This run uses the ASAP7 PDK with modified .lib files. The gates' delay, capacitance and power values were changed, so the results differ from those of the original ASAP7. The other PDK files (.lef, .gds, wire RC) are unchanged.

$ cat src/rtl/ctrl_pkg.sv
`default_nettype none
// ============================================================================
// Module : ctrl_pkg
// Brief  : Shared opcodes, state/class enums and select encodings for the
//          RV32I control path.
// Rev    : 1.0
// ============================================================================
package ctrl_pkg;

  localparam logic [6:0] OPC_LOAD   = 7'd3;
  localparam logic [6:0] OPC_FENCE  = 7'd15;
  localparam logic [6:0] OPC_OPIMM  = 7'd19;
  localparam logic [6:0] OPC_AUIPC  = 7'd23;
  localparam logic [6:0] OPC_STORE  = 7'd35;
  localparam logic [6:0] OPC_OP     = 7'd51;
  localparam logic [6:0] OPC_LUI    = 7'd55;
  localparam logic [6:0] OPC_BRANCH = 7'd99;
  localparam logic [6:0] OPC_JALR   = 7'd103;
  localparam logic [6:0] OPC_JAL    = 7'd111;
  localparam logic [6:0] OPC_SYSTEM = 7'd115;

  typedef enum logic [2:0] {
    S_IDLE   = 3'd0,
    S_FETCH  = 3'd1,
    S_DECODE = 3'd2,
    S_EXEC   = 3'd3,
    S_MEM    = 3'd4,
    S_WB     = 3'd5,
    S_TRAP   = 3'd6
  } state_t;

  typedef enum logic [3:0] {
    CL_ILLEGAL = 4'd0,
    CL_LOAD    = 4'd1,
    CL_STORE   = 4'd2,
    CL_OPIMM   = 4'd3,
    CL_OP      = 4'd4,
    CL_LUI     = 4'd5,
    CL_AUIPC   = 4'd6,
    CL_BRANCH  = 4'd7,
    CL_JUMP    = 4'd8,
    CL_FENCE   = 4'd9,
    CL_SYSTEM  = 4'd10
  } op_class_t;

  localparam logic [1:0] ALUOP_FUNCT  = 2'b00;
  localparam logic [1:0] ALUOP_BRANCH = 2'b01;
  localparam logic [1:0] ALUOP_ADD    = 2'b10;

  localparam logic [1:0] SRC1_RS1  = 2'b00;
  localparam logic [1:0] SRC1_ZERO = 2'b01;
  localparam logic [1:0] SRC1_PC   = 2'b10;

  localparam logic [1:0] WB_MEM = 2'b00;
  localparam logic [1:0] WB_ALU = 2'b01;
  localparam logic [1:0] WB_PC4 = 2'b10;

  localparam logic [1:0] CAUSE_ILLEGAL = 2'b00;
  localparam logic [1:0] CAUSE_ECALL   = 2'b01;
  localparam logic [1:0] CAUSE_BUS     = 2'b10;

endpackage
`default_nettype wire

$ cat src/rtl/opcode_classify.sv
`default_nettype none
// ============================================================================
// Module : opcode_classify
// Brief  : Combinational opcode to instruction-class decode with legal flag.
// Rev    : 1.0
// ============================================================================
module opcode_classify
  import ctrl_pkg::*;
#(
  parameter int SUPPORT_FENCE = 1
) (
  input  logic [6:0] opcode_i,
  output op_class_t  class_o,
  output logic       legal_o
);

  always_comb begin
    class_o = CL_ILLEGAL;
    case (opcode_i)
      OPC_LOAD:   class_o = CL_LOAD;
      OPC_STORE:  class_o = CL_STORE;
      OPC_OPIMM:  class_o = CL_OPIMM;
      OPC_OP:     class_o = CL_OP;
      OPC_LUI:    class_o = CL_LUI;
      OPC_AUIPC:  class_o = CL_AUIPC;
      OPC_BRANCH: class_o = CL_BRANCH;
      OPC_JAL:    class_o = CL_JUMP;
      OPC_JALR:   class_o = CL_JUMP;
      OPC_SYSTEM: class_o = CL_SYSTEM;
      OPC_FENCE: begin
        if (SUPPORT_FENCE != 0) class_o = CL_FENCE;
      end
      default:    class_o = CL_ILLEGAL;
    endcase
    // SYSTEM is recognised only so the caller can report it as ECALL/EBREAK
    legal_o = (class_o != CL_ILLEGAL) && (class_o != CL_SYSTEM);
  end

endmodule
`default_nettype wire

$ cat src/rtl/multicycle_control.sv
`default_nettype none
// ============================================================================
// Module : multicycle_control
// Brief  : Multi-cycle RV32I control FSM with memory handshakes and traps.
// Rev    : 1.0
// ============================================================================
module multicycle_control
  import ctrl_pkg::*;
#(
  parameter int TIMEOUT       = 16,
  parameter int SUPPORT_FENCE = 1
) (
  input  logic       clk,
  input  logic       rst_n,
  input  logic [6:0] opCode,
  input  logic       imemReady,
  input  logic       dmemReady,
  input  logic       branchTaken,
  output logic       imemReq,
  output logic       dmemReq,
  output logic       irWe,
  output logic       pcWe,
  output logic       branch,
  output logic       forceJump,
  output logic       RAMwe,
  output logic       Regwe,
  output logic       ALUSrc2,
  output logic [1:0] ALUOp,
  output logic [1:0] ALUSrc1,
  output logic [1:0] RegWriteSrc,
  output logic       instrDone,
  output logic       trap,
  output logic [1:0] trapCause
);

  localparam int             CW       = (TIMEOUT > 0) ? $clog2(TIMEOUT + 1) : 1;
  localparam logic [CW-1:0]  CNT_LAST = (TIMEOUT > 0) ? CW'(TIMEOUT - 1) : '0;

  state_t          state_q, state_d;
  op_class_t       class_q, class_d;
  logic [CW-1:0]   cnt_q, cnt_d;
  logic [1:0]      cause_q, cause_d;

  op_class_t       dec_class;
  logic            dec_legal;
  logic            wait_expired;

  opcode_classify #(
    .SUPPORT_FENCE (SUPPORT_FENCE)
  ) u_classify (
    .opcode_i (opCode),
    .class_o  (dec_class),
    .legal_o  (dec_legal)
  );

  assign wait_expired = (TIMEOUT != 0) && (cnt_q == CNT_LAST);
  assign trapCause    = (state_q == S_TRAP) ? cause_q : 2'b00;

  always_ff @(posedge clk) begin
    if (!rst_n) begin
      state_q <= S_IDLE;
      class_q <= CL_ILLEGAL;
      cnt_q   <= '0;
      cause_q <= CAUSE_ILLEGAL;
    end else begin
      state_q <= state_d;
      class_q <= class_d;
      cnt_q   <= cnt_d;
      cause_q <= cause_d;
    end
  end

  always_comb begin
    state_d     = state_q;
    class_d     = class_q;
    cnt_d       = '0;
    cause_d     = cause_q;
    imemReq     = 1'b0;
    dmemReq     = 1'b0;
    irWe        = 1'b0;
    pcWe        = 1'b0;
    branch      = 1'b0;
    forceJump   = 1'b0;
    RAMwe       = 1'b0;
    Regwe       = 1'b0;
    ALUSrc2     = 1'b0;
    ALUOp       = ALUOP_FUNCT;
    ALUSrc1     = SRC1_RS1;
    RegWriteSrc = WB_MEM;
    instrDone   = 1'b0;
    trap        = 1'b0;

    case (state_q)
      S_IDLE: state_d = S_FETCH;

      // A ready in the final allowed cycle takes priority over the timeout
      S_FETCH: begin
        imemReq = 1'b1;
        if (imemReady) begin
          irWe    = 1'b1;
          state_d = S_DECODE;
        end else if (wait_expired) begin
          state_d = S_TRAP;
          cause_d = CAUSE_BUS;
        end else begin
          cnt_d = cnt_q + 1'b1;
        end
      end

      S_DECODE: begin
        class_d = dec_class;
        if (dec_legal) begin
          state_d = S_EXEC;
        end else begin
          state_d = S_TRAP;
          cause_d = (dec_class == CL_SYSTEM) ? CAUSE_ECALL : CAUSE_ILLEGAL;
        end
      end

      S_EXEC: begin
        case (class_q)
          CL_LOAD, CL_STORE: begin
            ALUOp   = ALUOP_ADD;
            state_d = S_MEM;
          end
          CL_OPIMM: state_d = S_WB;
          CL_OP: begin
            ALUSrc2 = 1'b1;
            state_d = S_WB;
          end
          CL_LUI: begin
            ALUOp   = ALUOP_ADD;
            ALUSrc1 = SRC1_ZERO;
            state_d = S_WB;
          end
          CL_AUIPC: begin
            ALUOp   = ALUOP_ADD;
            ALUSrc1 = SRC1_PC;
            state_d = S_WB;
          end
          CL_BRANCH: begin
            ALUOp     = ALUOP_BRANCH;
            ALUSrc2   = 1'b1;
            branch    = 1'b1;
            pcWe      = 1'b1;
            instrDone = 1'b1;
            state_d   = S_FETCH;
          end
          CL_JUMP: begin
            ALUOp   = ALUOP_ADD;
            state_d = S_WB;
          end
          CL_FENCE: begin
            pcWe      = 1'b1;
            instrDone = 1'b1;
            state_d   = S_FETCH;
          end
          default: begin
            state_d = S_TRAP;
            cause_d = CAUSE_ILLEGAL;
          end
        endcase
      end

      S_MEM: begin
        ALUOp   = ALUOP_ADD;
        dmemReq = 1'b1;
        RAMwe   = (class_q == CL_STORE);
        if (dmemReady) begin
          if (class_q == CL_STORE) begin
            pcWe      = 1'b1;
            instrDone = 1'b1;
            state_d   = S_FETCH;
          end else begin
            state_d = S_WB;
          end
        end else if (wait_expired) begin
          state_d = S_TRAP;
          cause_d = CAUSE_BUS;
        end else begin
          cnt_d = cnt_q + 1'b1;
        end
      end

      S_WB: begin
        Regwe     = 1'b1;
        pcWe      = 1'b1;
        instrDone = 1'b1;
        state_d   = S_FETCH;
        case (class_q)
          CL_LOAD: RegWriteSrc = WB_MEM;
          CL_JUMP: begin
            RegWriteSrc = WB_PC4;
            forceJump   = 1'b1;
          end
          default: RegWriteSrc = WB_ALU;
        endcase
      end

      S_TRAP: trap = 1'b1;

      default: state_d = S_IDLE;
    endcase
  end

endmodule
`default_nettype wire

$ cat config.mk
export PLATFORM = asap7
export DESIGN_NAME = multicycle_control
export DESIGN_NICKNAME = d
export VERILOG_FILES = /design/src/rtl/ctrl_pkg.sv /design/src/rtl/opcode_classify.sv /design/src/rtl/multicycle_control.sv
export SDC_FILE = /design/constraint.sdc
export NUM_CORES = 1
export LEC_CHECK = 0
export BUFFER_PORTS_ARGS = -buffer_cell BUFx3_ASAP7_75t_R
export CORE_MARGIN = 1
export CORE_UTILIZATION = 55
export CORNER = TC
export DETAILED_ROUTE_END_ITERATION = 8
export PLACE_DENSITY = 0.88
export SETUP_SLACK_MARGIN = 15.0
export SYNTH_ARGS = -nofsm -noshare
export SYNTH_HDL_FRONTEND = slang
export SYNTH_SLANG_ARGS = --single-unit
export TC_NLDM_LIB_FILES = /design/modified/asap7sc7p5t_AO_RVT_TT_nldm_211120.lib /design/modified/asap7sc7p5t_INVBUF_RVT_TT_nldm_220122.lib /design/modified/asap7sc7p5t_OA_RVT_TT_nldm_211120.lib /design/modified/asap7sc7p5t_SIMPLE_RVT_TT_nldm_211120.lib /design/modified/asap7sc7p5t_SEQ_RVT_TT_nldm_220123.lib
$ cat constraint.sdc
# times in ps, capacitances in fF
create_clock -name clk -period 380 [get_ports clk]
set_clock_uncertainty 5 [all_clocks]
set_input_delay 76 -clock clk [delete_from_list [all_inputs] [get_ports clk]]
set_output_delay 76 -clock clk [all_outputs]
set_load 1 [all_outputs]
$ cat asap7_excerpts/config.mk
# Some lines of asap7/config.mk
# The design's config.mk overrides what is set with ?=.
export DONT_USE_CELLS          = *x1p*_ASAP7* *xp*_ASAP7*
export DONT_USE_CELLS          += SDF* ICG*
export IO_PLACER_H             ?= M4
export IO_PLACER_V             ?= M5
export MIN_ROUTING_LAYER       ?= M2
export MIN_CLK_ROUTING_LAYER   ?= M4
export MAX_ROUTING_LAYER       ?= M7
$ cat asap7_excerpts/tech.lef
# Some lines of asap7/lef/asap7_tech_1x_201209.lef
LAYER M2
  TYPE ROUTING ;
  DIRECTION HORIZONTAL ;
  WIDTH 0.018 ;
  PITCH 0.045 0.036 ;
END M2
LAYER M3
  TYPE ROUTING ;
  DIRECTION VERTICAL ;
  PITCH 0.036 ;
  WIDTH 0.018 ;
END M3
LAYER M4
  TYPE ROUTING ;
  DIRECTION HORIZONTAL ;
  PITCH 0.048 ;
  WIDTH 0.024 ;
END M4
LAYER M5
  TYPE ROUTING ;
  DIRECTION VERTICAL ;
  PITCH 0.048 ;
  WIDTH 0.024 ;
END M5
LAYER M6
  TYPE ROUTING ;
  DIRECTION HORIZONTAL ;
  PITCH 0.064 ;
  WIDTH 0.032 ;
END M6
LAYER M7
  TYPE ROUTING ;
  DIRECTION VERTICAL ;
  PITCH 0.064 ;
  WIDTH 0.032 ;
  TYPE ROUTING ;
  DIRECTION VERTICAL ;
END M7
# Some lines of asap7/lef/asap7sc7p5t_28_R_1x_220121a.lef
SITE asap7sc7p5t
  CLASS CORE ;
  SIZE 0.054 BY 0.270 ;
END asap7sc7p5t
$ cat asap7_excerpts/setRC.tcl
# Some lines of asap7/setRC.tcl
# kohm/um and fF/um, for estimates until the routed wires are extracted.
set_layer_rc -layer M2 -resistance 4.62311E-02 -capacitance 1.84542E-01
set_layer_rc -layer M3 -resistance 3.63251E-02 -capacitance 1.53955E-01
set_layer_rc -layer M4 -resistance 2.03083E-02 -capacitance 1.89434E-01
set_layer_rc -layer M5 -resistance 1.93005E-02 -capacitance 1.71593E-01
set_layer_rc -layer M6 -resistance 1.18619E-02 -capacitance 1.76146E-01
set_layer_rc -layer M7 -resistance 1.25311E-02 -capacitance 1.47030E-01
set_wire_rc -signal -resistance 3.23151E-02 -capacitance 1.73323E-01
set_wire_rc -clock -resistance 5.13971E-02 -capacitance 1.44549E-01
$ cat asap7_excerpts/modified/cells.lib
/* modified .lib: these are not the original PDK's values */
/* Excerpt of the modified library that the flow read. Cells: for some kinds of gate, the type with
   the most instances after synthesis of run 1. Some cells of the worst setup path after layout of
   run 1 are included. Some of that path's arcs have their delay table, with only the index points
   near the path's slews and loads. Where several tables fit an arc's edges, the slowest sets its
   delay; tables that set no delay on this path are left out. The other tables are samples, cut to
   their first index points. Units and nominal conditions, the same in each file, are given once.
   Everything else is left out. */
/* /design/modified/asap7sc7p5t_AO_RVT_TT_nldm_211120.lib (modified) */
library (asap7sc7p5t_AO_RVT_TT_nldm_211120) {
  delay_model : table_lookup;
  capacitive_load_unit (1,ff);
  leakage_power_unit : "1pW";
  time_unit : "1ps";
  voltage_unit : "1V";
  input_threshold_pct_fall : 50;
  input_threshold_pct_rise : 50;
  nom_voltage : 0.7;
  output_threshold_pct_fall : 50;
  output_threshold_pct_rise : 50;
  slew_lower_threshold_pct_fall : 10;
  slew_lower_threshold_pct_rise : 10;
  slew_upper_threshold_pct_fall : 90;
  slew_upper_threshold_pct_rise : 90;
  lu_table_template (delay_template_7x7_x1) {
    variable_1 : input_net_transition;
    variable_2 : total_output_net_capacitance;
  }
  cell (AO21x1_ASAP7_75t_R) {
    area : 0.08748;
    leakage_power () {
      value : 92.2131;
    }
    pin (Y) {
      direction : output;
      function : "(A1 * A2) + (B)";
      max_capacitance : 46.08;
      timing () {
        related_pin : "B";
        timing_sense : positive_unate;
        timing_type : combinational;
        when : "(!A1 * A2)";
        cell_fall (delay_template_7x7_x1) {
          index_1 ("5, 10");
          index_2 ("0.72, 1.44");
          values ( \
            "25.5963, 29.3493", \
            "27.1318, 30.8852" \
          );
        }
      }
    }
    pin (A1) {
      direction : input;
      capacitance : 0.644989;
    }
    pin (A2) {
      direction : input;
      capacitance : 0.661223;
    }
    pin (B) {
      direction : input;
      capacitance : 0.662055;
    }
  }
}
/* /design/modified/asap7sc7p5t_INVBUF_RVT_TT_nldm_220122.lib (modified) */
library (asap7sc7p5t_INVBUF_RVT_TT_nldm_211120) {
  lu_table_template (delay_template_7x7_x1) {
    variable_1 : input_net_transition;
    variable_2 : total_output_net_capacitance;
  }
  cell (BUFx2_ASAP7_75t_R) {
    area : 0.0729;
    leakage_power () {
      value : 90.0412;
    }
    pin (Y) {
      direction : output;
      function : "A";
      max_capacitance : 92.16;
    }
    pin (A) {
      direction : input;
      capacitance : 0.566336;
    }
  }
  cell (BUFx3_ASAP7_75t_R) {
    area : 0.08748;
    pin (Y) {
      direction : output;
      function : "A";
      max_capacitance : 92.16;
      timing () {
        related_pin : "A";
        timing_sense : positive_unate;
        timing_type : combinational;
        cell_fall (delay_template_7x7_x1) {
          index_1 ("5, 10, 20");
          index_2 ("1.44, 2.88");
          values ( \
            "15.6411, 17.7347", \
            "17.2329, 19.3324", \
            "20.7011, 22.7822" \
          );
        }
      }
    }
    pin (A) {
      direction : input;
      capacitance : 0.667365;
    }
  }
  cell (INVx1_ASAP7_75t_R) {
    area : 0.04374;
    leakage_power () {
      value : 42.4618;
    }
    pin (Y) {
      direction : output;
      function : "!A";
      max_capacitance : 46.08;
      timing () {
        related_pin : "A";
        timing_sense : negative_unate;
        timing_type : combinational;
        cell_rise (delay_template_7x7_x1) {
          index_1 ("5, 10, 20");
          index_2 ("0.72, 1.44, 2.88");
          values ( \
            "10.2226, 14.5651, 23.0517", \
            "12.8751, 17.1915, 25.6231", \
            "17.1579, 22.5975, 31.3236" \
          );
        }
      }
    }
    pin (A) {
      direction : input;
      capacitance : 0.650924;
    }
  }
}
/* /design/modified/asap7sc7p5t_OA_RVT_TT_nldm_211120.lib (modified) */
library (asap7sc7p5t_OA_RVT_TT_nldm_211120) {
  lu_table_template (delay_template_7x7_x1) {
    variable_1 : input_net_transition;
    variable_2 : total_output_net_capacitance;
  }
  power_lut_template (power_template_7x7_x1) {
    variable_1 : input_transition_time;
    variable_2 : total_output_net_capacitance;
  }
  cell (OA211x2_ASAP7_75t_R) {
    area : 0.11664;
    pin (Y) {
      direction : output;
      function : "(A1 * B * C) + (A2 * B * C)";
      max_capacitance : 92.16;
      timing () {
        related_pin : "A1";
        timing_sense : positive_unate;
        timing_type : combinational;
        cell_fall (delay_template_7x7_x1) {
          index_1 ("40, 80");
          index_2 ("1.44, 2.88, 5.76");
          values ( \
            "59.9187, 65.7318, 75.1586", \
            "72.1108, 78.2555, 87.9818" \
          );
        }
      }
    }
    pin (A1) {
      direction : input;
      capacitance : 0.561306;
    }
    pin (A2) {
      direction : input;
      capacitance : 0.594444;
    }
    pin (B) {
      direction : input;
      capacitance : 0.452884;
    }
    pin (C) {
      direction : input;
      capacitance : 0.465122;
    }
  }
  cell (OA21x2_ASAP7_75t_R) {
    area : 0.10206;
    leakage_power () {
      value : 186.713;
    }
    pin (Y) {
      direction : output;
      function : "(A1 * B) + (A2 * B)";
      max_capacitance : 92.16;
      internal_power () {
        related_pin : "B";
        when : "(!A1 * A2)";
        rise_power (power_template_7x7_x1) {
          index_1 ("5, 10, 20");
          index_2 ("1.44, 2.88, 5.76");
          values ( \
            "0.128724, 0.134944, 0.141256", \
            "0.12598, 0.132013, 0.138485", \
            "0.122879, 0.125671, 0.132701" \
          );
        }
      }
    }
    pin (A1) {
      direction : input;
      capacitance : 0.637887;
    }
    pin (A2) {
      direction : input;
      capacitance : 0.672625;
    }
    pin (B) {
      direction : input;
      capacitance : 0.658552;
    }
  }
}
/* /design/modified/asap7sc7p5t_SIMPLE_RVT_TT_nldm_211120.lib (modified) */
library (asap7sc7p5t_SIMPLE_RVT_TT_nldm_211120) {
  lu_table_template (delay_template_7x7_x1) {
    variable_1 : input_net_transition;
    variable_2 : total_output_net_capacitance;
  }
  power_lut_template (power_template_7x7_x1) {
    variable_1 : input_transition_time;
    variable_2 : total_output_net_capacitance;
  }
  cell (AND3x1_ASAP7_75t_R) {
    area : 0.08748;
    leakage_power () {
      value : 110.836;
    }
    pin (Y) {
      direction : output;
      function : "(A * B * C)";
      max_capacitance : 46.08;
      timing () {
        related_pin : "A";
        timing_sense : positive_unate;
        timing_type : combinational;
        cell_rise (delay_template_7x7_x1) {
          index_1 ("5, 10");
          index_2 ("0.72, 1.44, 2.88");
          values ( \
            "19.4938, 22.8602, 28.6172", \
            "20.6471, 24.0555, 29.7465" \
          );
        }
      }
      internal_power () {
        related_pin : "C";
        rise_power (power_template_7x7_x1) {
          index_1 ("5, 10, 20");
          index_2 ("0.72, 1.44, 2.88");
          values ( \
            "0.0701894, 0.0732511, 0.076542", \
            "0.0678812, 0.0708027, 0.0741133", \
            "0.0644785, 0.0671291, 0.0687736" \
          );
        }
      }
    }
    pin (A) {
      direction : input;
      capacitance : 0.583857;
    }
    pin (B) {
      direction : input;
      capacitance : 0.547485;
    }
    pin (C) {
      direction : input;
      capacitance : 0.546767;
    }
  }
  cell (NAND2x1_ASAP7_75t_R) {
    area : 0.08748;
    leakage_power () {
      value : 60.2154;
    }
    pin (Y) {
      direction : output;
      function : "(!A) + (!B)";
      max_capacitance : 46.08;
      timing () {
        related_pin : "A";
        timing_sense : negative_unate;
        timing_type : combinational;
        cell_rise (delay_template_7x7_x1) {
          index_1 ("20, 40, 80");
          index_2 ("1.44, 2.88");
          values ( \
            "22.8805, 29.9975", \
            "30.8908, 39.2171", \
            "42.5139, 53.6216" \
          );
        }
      }
    }
    pin (A) {
      direction : input;
      capacitance : 1.36645;
    }
    pin (B) {
      direction : input;
      capacitance : 1.36666;
    }
  }
  cell (NOR2x1_ASAP7_75t_R) {
    area : 0.08748;
    leakage_power () {
      value : 70.574;
    }
    pin (Y) {
      direction : output;
      function : "(!A * !B)";
      max_capacitance : 46.08;
      timing () {
        related_pin : "B";
        timing_sense : negative_unate;
        timing_type : combinational;
        cell_fall (delay_template_7x7_x1) {
          index_1 ("20, 40, 80");
          index_2 ("0.72, 1.44, 2.88");
          values ( \
            "16.939, 21.5094, 28.8072", \
            "22.1535, 28.3829, 37.9962", \
            "29.2732, 37.6427, 50.9014" \
          );
        }
      }
    }
    pin (A) {
      direction : input;
      capacitance : 1.1015;
    }
    pin (B) {
      direction : input;
      capacitance : 1.1189;
    }
  }
  cell (OR2x2_ASAP7_75t_R) {
    area : 0.08748;
    pin (Y) {
      direction : output;
      function : "(A) + (B)";
      max_capacitance : 92.16;
      timing () {
        related_pin : "B";
        timing_sense : positive_unate;
        timing_type : combinational;
        cell_fall (delay_template_7x7_x1) {
          index_1 ("20, 40, 80");
          index_2 ("1.44, 2.88");
          values ( \
            "29.5074, 33.2058", \
            "35.9274, 39.6813", \
            "44.9874, 48.9089" \
          );
        }
      }
    }
    pin (A) {
      direction : input;
      capacitance : 0.694202;
    }
    pin (B) {
      direction : input;
      capacitance : 0.713447;
    }
  }
  cell (OR3x1_ASAP7_75t_R) {
    area : 0.08748;
    leakage_power () {
      value : 66.187;
    }
    pin (Y) {
      direction : output;
      function : "(A) + (B) + (C)";
      max_capacitance : 46.08;
    }
    pin (A) {
      direction : input;
      capacitance : 0.810367;
    }
    pin (B) {
      direction : input;
      capacitance : 0.757695;
    }
    pin (C) {
      direction : input;
      capacitance : 0.758087;
    }
  }
  cell (XOR2x2_ASAP7_75t_R) {
    area : 0.16038;
    leakage_power () {
      value : 172.292;
    }
    pin (Y) {
      direction : output;
      function : "(A * !B) + (!A * B)";
      max_capacitance : 92.16;
      timing () {
        related_pin : "A";
        timing_sense : positive_unate;
        timing_type : combinational;
        when : "!B";
        cell_rise (delay_template_7x7_x1) {
          index_1 ("5, 10");
          index_2 ("1.44, 2.88");
          values ( \
            "20.6056, 24.1002", \
            "21.6847, 25.1769" \
          );
        }
      }
    }
    pin (A) {
      direction : input;
      capacitance : 1.03134;
    }
    pin (B) {
      direction : input;
      capacitance : 1.08867;
    }
  }
}
/* /design/modified/asap7sc7p5t_SEQ_RVT_TT_nldm_220123.lib (modified) */
library (asap7sc7p5t_SEQ_RVT_TT_nldm_220123) {
  lu_table_template (delay_template_7x7) {
    variable_1 : input_net_transition;
    variable_2 : total_output_net_capacitance;
  }
  power_lut_template (passive_power_template_7x1) {
    variable_1 : input_transition_time;
  }
  cell (DFFHQNx1_ASAP7_75t_R) {
    area : 0.2916;
    leakage_power () {
      value : 179.195;
    }
    pin (QN) {
      direction : output;
      function : "IQN";
      max_capacitance : 46.08;
      timing () {
        related_pin : "CLK";
        timing_sense : non_unate;
        timing_type : rising_edge;
        cell_fall (delay_template_7x7) {
          index_1 ("20, 40, 80");
          index_2 ("1.44, 2.88, 5.76");
          values ( \
            "62.3161, 71.6288, 85.5502", \
            "68.6212, 77.932, 91.8557", \
            "77.286, 86.602, 100.534" \
          );
        }
      }
    }
    pin (CLK) {
      direction : input;
      capacitance : 0.659883;
      internal_power () {
        when : "(!D * !QN)";
        fall_power (passive_power_template_7x1) {
          index_1 ("5, 10");
          values ( \
            "0.757465, 0.752935" \
          );
        }
      }
    }
    pin (D) {
      direction : input;
      capacitance : 0.776763;
    }
    ff (IQN,IQNN) {
      clocked_on : "CLK";
      next_state : "!D";
    }
  }
}
Results with the modified .lib:
## The excerpt's cells in the synthesized netlist of run 1

Instances and area:

| cell type | count | area (um^2) |
|---|---|---|
| AND3x1 | 18 | 1.575 |
| INVx1 | 18 | 0.787 |
| OA21x2 | 15 | 1.531 |
| DFFHQNx1 | 14 | 4.082 |
| BUFx2 | 13 | 0.948 |
| OA211x2 | 10 | 1.166 |
| AO21x1 | 10 | 0.875 |
| OR3x1 | 10 | 0.875 |
| OR2x2 | 7 | 0.612 |
| NOR2x1 | 5 | 0.437 |
| NAND2x1 | 4 | 0.350 |
| XOR2x2 | 2 | 0.321 |
| BUFx3 | 1 | 0.087 |
| types not in the excerpt (17) | 47 | 5.234 |
| all cells | 174 | 18.881 |

## Slew, load and delay along the final worst setup path of run 1

With extracted wires. A load is pins plus wire; the timer also models wire resistance, so a delay can differ from the table's value at that load.

- Path type: flip-flop to output port
- Clock arrival at the launching flip-flop: 43.8 ps

Arcs:

| cell type | timing arc | edge in and out | wire delay to the input (ps) | slew at the input (ps) | output load (fF) | cell delay (ps) | arrival at the output (ps) |
|---|---|---|---|---|---|---|---|
| DFFHQNx1 | CLK->QN | rise->fall | 0.0 | 32.0 | 2.10 | 70.3 | 114.1 |
| NAND2x1 | A->Y | fall->rise | 0.2 | 33.9 | 1.94 | 31.2 | 145.4 |
| NOR2x1 | B->Y | rise->fall | 0.1 | 34.6 | 2.68 | 34.1 | 179.7 |
| OA211x2 | A1->Y | fall->fall | 0.3 | 40.1 | 1.60 | 60.6 | 240.6 |
| OR2x2 | B->Y | fall->fall | 0.1 | 23.7 | 0.71 | 28.8 | 269.5 |
| AO21x1 | B->Y | fall->fall | 0.1 | 9.6 | 1.40 | 30.5 | 300.1 |
| BUFx3 | A->Y | fall->fall | 0.1 | 17.7 | 1.14 | 19.5 | 319.6 |

- Data arrival time: 319.7 ps
- Required time: 299.0 ps
- Path slack: -20.7 ps

Results with the modified .lib:
==> results of run 1 <==
-- where the power goes --
group | switching, µW | internal [µW]
registers | 7.68 | 81.9
logic | 103 | 91.2
clock network | 19.4 | 19.8
total | 130 | 193
-- final timing paths --
check / end / depth (start not counted) / slack, ps
worst max register to register: state_q[0] / 5 / 33
worst min register to register: cnt_q[3] / 2 / 71
worst min-delay path: cnt_q[1] / 2 / 45
worst max-delay path: pcWe / 6 / -21
-- what timing repair did --
item,4_1_cts,5_1_grt
setup buffers,4,1
setup endpoints to repair,4,4
hold endpoints to repair,0,0
pin swaps,1,0
gates resized for setup,1,3
-- worst max-delay path, stage by stage, from the launching register on --
cell and delay [ps]:
DFFHQNx1 70, NAND2x1 31, NOR2x1 34, OA211x2 61, OR2x2 29, AO21x1 31, BUFx3 19
-- state kept, by name, indices dropped and copies added (netlist names) --
name	flops
cause_q	2
class_q	4
cnt_q	5
state_q	3
-- cells by family after synthesis --
family                 Yosys count
AND/OR/NAND/NOR                 70
AO/OA/AOI/OAI                   50
buffers and inverters           37
flip-flops                      14
XOR/XNOR                         3
-- metrics by stage --
stage                     cells  area (µm²)  setup TNS [ps]  hold slack (ps)  utilization (%)
after CTS                   247        23.0           -38.7             44.9             69.5
after detailed placement    239        22.2               0             73.0             67.1
after global routing        248        23.2           -56.6             45.1             70.0
final                       248        23.2           -41.4             45.3             70.0
after floorplan             174        18.9               0             69.6                -
after global placement      239        22.2               0             71.3             67.1
-- routing by layer --
layer,part of all wire (%),vias up
M1,-,681
M5,4.5,0
M4,11,20
M3,52,116
M6,0,0
M7,0,-
M2,32,888
-- area by class of cell --
type | count | area (µm²) | area share, %
clock buffer | 4 | 0.423 | 1.83
inverter | 20 | 0.948 | 4.09
multi-input combinational | 123 | 12.5 | 54.2
sequential | 14 | 4.08 | 17.6
tap | 42 | 1.22 | 5.29
timing repair buffer | 45 | 3.94 | 17.0
-- cells in the final DEF (no fill, tap or decap), drive strengths merged --
cell     n
AND2    12
AND3    18
AND4     7
AND5     3
AO21    10
AO22     3
AO221    1
AO32     2
AOI21    5
AOI221   1
BUF     49
DFFHQN  14
INV     20
NAND2    4
NOR2     5
OA21    15
OA211   10
OA31     1
OAI21    2
OR2      7
OR3     10
OR4      2
OR5      2
XNOR2    1
XOR2     2
==> results.toml, run 1 <==
[sta]
max_freq_ghz = 2.50
setup_viol = 2
setup_slack_ps = -20.7
rsz0062_at_grt = "yes"
slew-limit-headroom_pct = 81.7
period_share_pct = 105
timing.final.crit_period_ps = 401
hold_violations = 0
worst_slew_pin_slew_ps = 58.7
slew_viol_final = 0

[layout]
num-fill-cells = 193
drive_above_1_share_pct = 50.5
antennaDiodeCount = 0
synthToLayoutAreaGrowth_pct = 22.6
nNetsFinal = 219

[yosys]
synth_common_cells = "18 x AND3x1, 18 x INVx1, 15 x OA21x2, 14 x DFFHQNx1, 13 x BUFx2"
synth_cell_types = 30
synthAdderAreaFrac_pct = 0
synth_comb_area_leader = "simple AND/OR/NAND/NOR gates"
synth_top_area_cell = "DFFHQNx1"
synth-simple-area-share_pct = 34.0
synthFlopType = "DFFHQNx1"
ys_ff_latch = 14
netlist_area_um2 = 18.9
synth_top_area_share_pct = 21.6
syn_inst = 174
syn_nets = 186
yosysSeqAreaShare_pct = 21.6
synth_compound_area_share_pct = 29.6
synth_area_leaders = "DFFHQNx1 22%, AND3x1 8.3%, OA21x2 8.1%"
ys_async_sr_fraction_pct = 0
yosysWarningCount = 1
avgSynthCellArea_um2 = 0.109
synthXorXnorAreaFrac_pct = 2.55

[worst_setup_path]
crit_path_max_fanout = 4
crit_required_ps = 299
startpoint = "class_q[1]"
cp_data_arrival_time_ps = 320
critPathLaunchType = "register"
crit_path_end_kind = "output pin"
worstSetupPathType = "reg2out"
r2r-start = "cnt_q[1]"

[floorplan]
die_y_um = 7.86
die_area_um2 = 61.8
die_w_um = 7.86
num_rows = 21
initial_core_util_pct = 57.1
core-area_um2 = 33.1
ios = 31

[flow_run]
maxCapViolCount = 0

[pwr]
ir_drop_mv = 9.11
power.density_nw_per_um2 = 13900
power.total_uw = 323
power_leakage_uw = 0.0202

[global_route]
grt_use_m4_pct = 1.88
grt_overflow_total = 0
gr-max-usage-layer = "M3"
grt_use_m3_pct = 19.5
grt_pass1_vias = 1687
globalRouteTotalUtil_pct = 8.39
grt_max_degree = 13
grt_pass1_wl_um = 674
use_m2_pct = 15.6

[clock_network]
clk_pin_slew_ps = 32
numCtsBuffers = 3
ctsLongestPathBuffers = 2
cts_tree = "built"
cts-root-buf = "BUFx2"
hold_buffers = 0
worstSkewPairLatency_ps = 44
clock_sinks = 14
htree_num_levels = 1

[status]
status = "complete, but fails checks"
violations = "setup timing"

[detailed_routing]
wl_per_cell_um = 1.60
via_per_inst = 6.88
m3WireLength_um = 206
drc = 0
dr_wl_m4_um = 42
first_pass_iters = 3
vias = 1705
ant_nets = 0
drt_first_iter_violations = 18
drt-m2-wl_um = 128
drt-total-wl_um = 396

[placement]
gp_congestion = 0.477
post-place-ws_ps = 22.2
hpwl_um = 316
io_buffers = 29

[min_path]
holdCritPathClass = "in2reg"
min_from = "rst_n"
(Power assumes the default switching activity.)
==> inputs of run 2 (changes only) <==
Settings changed: SKIP_LAST_GASP from default to 1.
Clock period 380 ps to 410 ps, I/O delays scaled along.
Results with the modified .lib:
==> run 2 against run 1 <==
  * The flow still finishes with violations (setup timing)
  * Routed wire length unchanged
  * Count of clock-buffer cells in the layout did not move
  * Sequential share of layout area increased by 0.27 points
  * Sequential power shrank 5.3%
  * Final cell count decreased by 1.2%
  * Setup slack better by 19 ps
  * Critical endpoint unchanged
  * Largest cell class unchanged
  * Highest routed layer unchanged
==> results.toml, run 2 (synthesis results as in run 1) <==
[global_route]
globalRouteTotalUtil_pct = 8.56
grt_pass1_wl_um = 682
grt_overflow_total = 0
grt_max_degree = 13
grt_pass1_vias = 1700

[min_path]
min_from = "rst_n"
min_to = "cnt_q[1]"
holdCritPathClass = "in2reg"
whs_path_depth = 2

[placement]
post-place-ws_ps = 23.0
post_dp_cell_area_um2 = 21.9
hpwl_um = 316
gp_congestion = 0.473
io_buffers = 29

[detailed_routing]
drt-total-wl_um = 396
first_pass_iters = 2
m3WireLength_um = 204
wl_per_cell_um = 1.62
highest_layer = "M5"
via_per_inst = 6.82
drt_first_iter_violations = 38
drt-m2-wl_um = 127
vias = 1672
dr_wl_m4_um = 46
drc = 0
ant_nets = 0

[layout]
antennaDiodeCount = 0
num-fill-cells = 175
design_area_um2 = 22.8
drive_above_1_share_pct = 48.3
largest_reg_flops = 5
largestRegisters = "cnt_q: 5 flops, class_q: 4 flops, state_q: 3 flops"
regMostFlops = "cnt_q"
finish.utilization_pct = 69.0
mostFrequentLayoutCell = "BUFx3"
nNetsFinal = 216
synthToLayoutAreaGrowth_pct = 20.8
final_cell_mix = "42 x BUFx3, 18 x INVx1, 18 x AND3x1"

[status]
violations = "setup timing"
status = "complete, but fails checks"

[worst_setup_path]
r2r_slack_ps = 58
crit_required_ps = 323
r2r-start = "cnt_q[0]"
worstSetupPathType = "reg2out"
reg2reg_depth = 5
cp_data_arrival_time_ps = 324
r2r_end = "state_q[0]"
critPathLaunchType = "register"
crit_path_end_kind = "output pin"
crit_path_max_fanout = 5

[pwr]
power_leakage_uw = 0.0198
power.density_nw_per_um2 = 12900
ir_drop_mv = 8.72

[clock_network]
cts-root-buf = "BUFx2"
clk_pin_slew_ps = 32
ctsLongestPathBuffers = 2
clock_sinks = 14
htree_num_levels = 1
cts_tree = "built"
numCtsBuffers = 3
worstSkewPairLatency_ps = 44

[floorplan]
die_w_um = 7.86
core-area_um2 = 33.1
ios = 31
die_y_um = 7.86
die_area_um2 = 61.8
initial_core_util_pct = 57.1
num_rows = 21

[sta]
setup_tns_ps = -2.51
hold_violations = 0
timing.final.crit_period_ps = 411
max_freq_ghz = 2.43
setup_slack_ps = -1.27
rsz0062_at_grt = "yes"
setup_viol = 2
slew_viol_final = 0
worst_slew_pin_slew_ps = 61.7
period_share_pct = 100
slew-limit-headroom_pct = 80.7
whs_ps = 50.8

[flow_run]
maxCapViolCount = 0
-- run 2: changes by cell type in the layout (fill, tap and decap cells not counted) --
cell and change:
NAND2x1 +1, INVx1 +3, BUFx3 -3, AO22x2 +1
AO22x1 -1, NAND2x2 -1, INVx2 -3
-- run 2: area by class of cell --
cell class,count,area [µm²],share of cell area (%)
timing repair buffer,42,3.67,16.1
inverter,20,0.904,3.96
clock buffer,4,0.423,1.85
tap,42,1.22,5.37
multi-input combinational,123,12.5,54.8
sequential,14,4.08,17.9
-- run 2: repair_timing --
item,in CTS,in global routing
setup buffers,5,1
endpoints found under the setup margin,2,3
pin swaps,1,2
hold buffers,0,0
gates resized for setup,0,1
-- run 2: metal layers --
metal,up-vias,global-route usage (%)
M1,675,-
M2,855,17.3
M3,120,18.8
M4,22,2.01
M5,0,3.39
M6,0,0
M7,-,0
-- run 2: worst max path at each step --
stage | startpoint | to | slack (ps) | cells past startpoint
final | class_q[2] | pcWe | -1 | 6
after global routing | class_q[2] | pcWe | -13 | 6
after CTS | class_q[2] | instrDone | -4 | 6
after detailed placement | class_q[2] | instrDone | 23 | 6
after global placement | class_q[2] | pcWe | 30 | 6
after floorplan | class_q[2] | pcWe | 38 | 6
-- run 2: through the flow --
step                      instances  power, µW
final                           245        293
after global routing            245        302
after CTS                       245        289
after detailed placement        236        247
after global placement          236        244
after floorplan                 174        222
-- run 2: power by group --
| group | leakage [µW] | total, µW | internal (µW) | switching (µW) |
|---|---|---|---|---|
| logic | 0.0170 | 172 | 80.5 | 91.7 |
| clock network | 0.000338 | 36.1 | 18.3 | 17.8 |
| registers | 0.00242 | 84.8 | 75.9 | 8.89 |
-- run 2: worst max-delay path, stage by stage, from the launching register on --
cell      delay (ps)
DFFHQNx1          82
NAND2x1           33
NOR2x1            28
OA211x2           57
OR2x2             29
AO21x1            31
BUFx3             20
==> inputs of run 3 (changes only) <==
Settings changed: CORE_UTILIZATION 55 to 59, HOLD_SLACK_MARGIN from default to 3.0, PLACE_DENSITY 0.88 to 0.93.
Clock period 410 ps to 480 ps, I/O delays scaled along.
Results with the modified .lib:
==> run 3 against run 2 <==
  * The run now ends clean
  * Critical path depth unchanged
  * Die area shrank 5.1%
  * Routed wire length rose by 2.8%
  * Critical path type unchanged
  * Register-to-register slack improved by 69 ps
  * Combinational power fell by 22%
  * Sequential cell count unchanged
  * Non-clock buffer count fell by 6
  * Largest power group unchanged
  * Setup slack gained 26 ps
==> results.toml, run 3 (synthesis results as in run 1) <==
[pwr]
switching_share_pct = 41.1
p_int_uw = 143
power_leakage_uw = 0.0191
power.total_uw = 242
power.density_nw_per_um2 = 10900
p_switching_uw = 99.6
power.share.combinational_pct = 55.2
clock_power_share_pct = 12.5
power_frac_seq_pct = 32.3
ir_drop_mv = 7.66

[layout]
largest_reg_flops = 5
drive_above_1_share_pct = 46.7
mostFrequentLayoutCell = "BUFx3"
final_cell_mix = "36 x BUFx3, 18 x INVx1, 18 x AND3x1"
synthToLayoutAreaGrowth_pct = 17.7
largestRegisters = "cnt_q: 5 flops, class_q: 4 flops, state_q: 3 flops"
nNetsFinal = 210
design_area_um2 = 22.2
num-fill-cells = 166
antennaDiodeCount = 0
regMostFlops = "cnt_q"

[detailed_routing]
wl_per_cell_um = 1.72
vias = 1655
first_pass_iters = 4
drt-total-wl_um = 407
drc = 0
ant_nets = 0
drt_first_iter_violations = 84
via_per_inst = 6.98

[status]
status = "finished clean"

[worst_setup_path]
r2r_slack_ps = 127
crit_required_ps = 379
crit_path_end_kind = "output pin"
worstSetupPathType = "reg2out"
critPathLaunchType = "register"
cp_data_arrival_time_ps = 354
crit_path_max_fanout = 8

[floorplan]
ios = 31
die_area_um2 = 58.6
num_rows = 20
core-area_um2 = 30.3
die_y_um = 7.66
initial_core_util_pct = 62.3
die_w_um = 7.66

[flow_run]
maxCapViolCount = 0

[global_route]
globalRouteTotalUtil_pct = 8.44
gr-max-usage-layer = "M3"
grt_use_m4_pct = 1.98
use_m2_pct = 16.5
grt_max_degree = 13
grt_pass1_wl_um = 652
grt_use_m3_pct = 19.2
grt_pass1_vias = 1558
grt_overflow_total = 0

[placement]
post_dp_cell_area_um2 = 21.5
gp_congestion = 0.470
io_buffers = 29
hpwl_um = 316

[sta]
worst_slew_pin_slew_ps = 87.0
setup_tns_ps = 0
period_share_pct = 94.8
slew_viol_final = 0
rsz0062_at_grt = "no"
timing.final.crit_period_ps = 455
hold_violations = 0
slew-limit-headroom_pct = 72.8
max_freq_ghz = 2.20
setup_viol = 0

[clock_network]
cts_tree = "built"
numCtsBuffers = 3
clock_sinks = 14
cts-root-buf = "BUFx2"
clk_pin_slew_ps = 31
worstSkewPairLatency_ps = 43
ctsLongestPathBuffers = 2
htree_num_levels = 1
hold_buffers = 0

[min_path]
holdCritPathClass = "in2reg"
run 3: cell count changes in the layout (fill, tap and decap cells not counted), sizes merged:
| cell | previous run | this run |
|---|---|---|
| BUF | 46 | 40 |
run 3: path summary, 6_finish.rpt:
kind              start         end  cells past startpoint
max          state_q[0]   instrDone                      6
min               rst_n    cnt_q[1]                      2
max reg2reg    cnt_q[0]  state_q[0]                      5
min reg2reg    cnt_q[3]    cnt_q[3]                      2
run 3: stage by stage:
step | hold slack [ps] | cells | setup WS, ps | utilization [%]
final | 67.2 | 237 | 24.9 | 73.3
after global routing | 66.2 | 237 | 14.4 | 73.3
after CTS | 65.3 | 234 | 22.4 | 72.4
after detailed placement | 72.2 | 230 | 77.0 | 71.0
after global placement | 71.1 | 230 | 82.6 | 71.0
after floorplan | 69.6 | 174 | 93.9 | -
run 3: layer usage:
metal,share of wire [%],routed length (µm),vias up
M7,0,0,-
M6,0,0,0
M5,3.4,14,0
M4,10,42,23
M3,54,221,110
M2,31,128,859
M1,-,-,663
run 3: critical path: stages, from the launching register on:
cell,delay (ps)
DFFHQNx1,95
INVx2,25
AND3x1,35
OA211x2,75
OR2x2,29
AO21x1,31
BUFx3,19
run 3: what timing repair did:
action                                  CTS  global route
hold endpoints to repair                  0             0
endpoints found under the setup margin    0             2
setup buffers                             0             3
gates resized for setup                   0             1
run 3: power groups by stage:
stage	Combinational [µW]	Clock, µW	Sequential [µW]
2_1_floorplan	117	0	71.8
3_3_place_gp	123	0	79.7
3_5_place_dp	125	0	80.3
4_1_cts	126	30.5	77.9
5_1_grt	139	31.4	79.1
6_report	134	30.3	78.2
run 3: final cells by class:
type | count | area [µm²] | area share, %
Timing Repair Buffer | 36 | 3.15 | 14.2
Multi-Input combinational cell | 123 | 12.5 | 56.2
Inverter | 20 | 0.904 | 4.07
Tap cell | 40 | 1.17 | 5.25
Sequential cell | 14 | 4.10 | 18.4
Clock buffer | 4 | 0.423 | 1.90
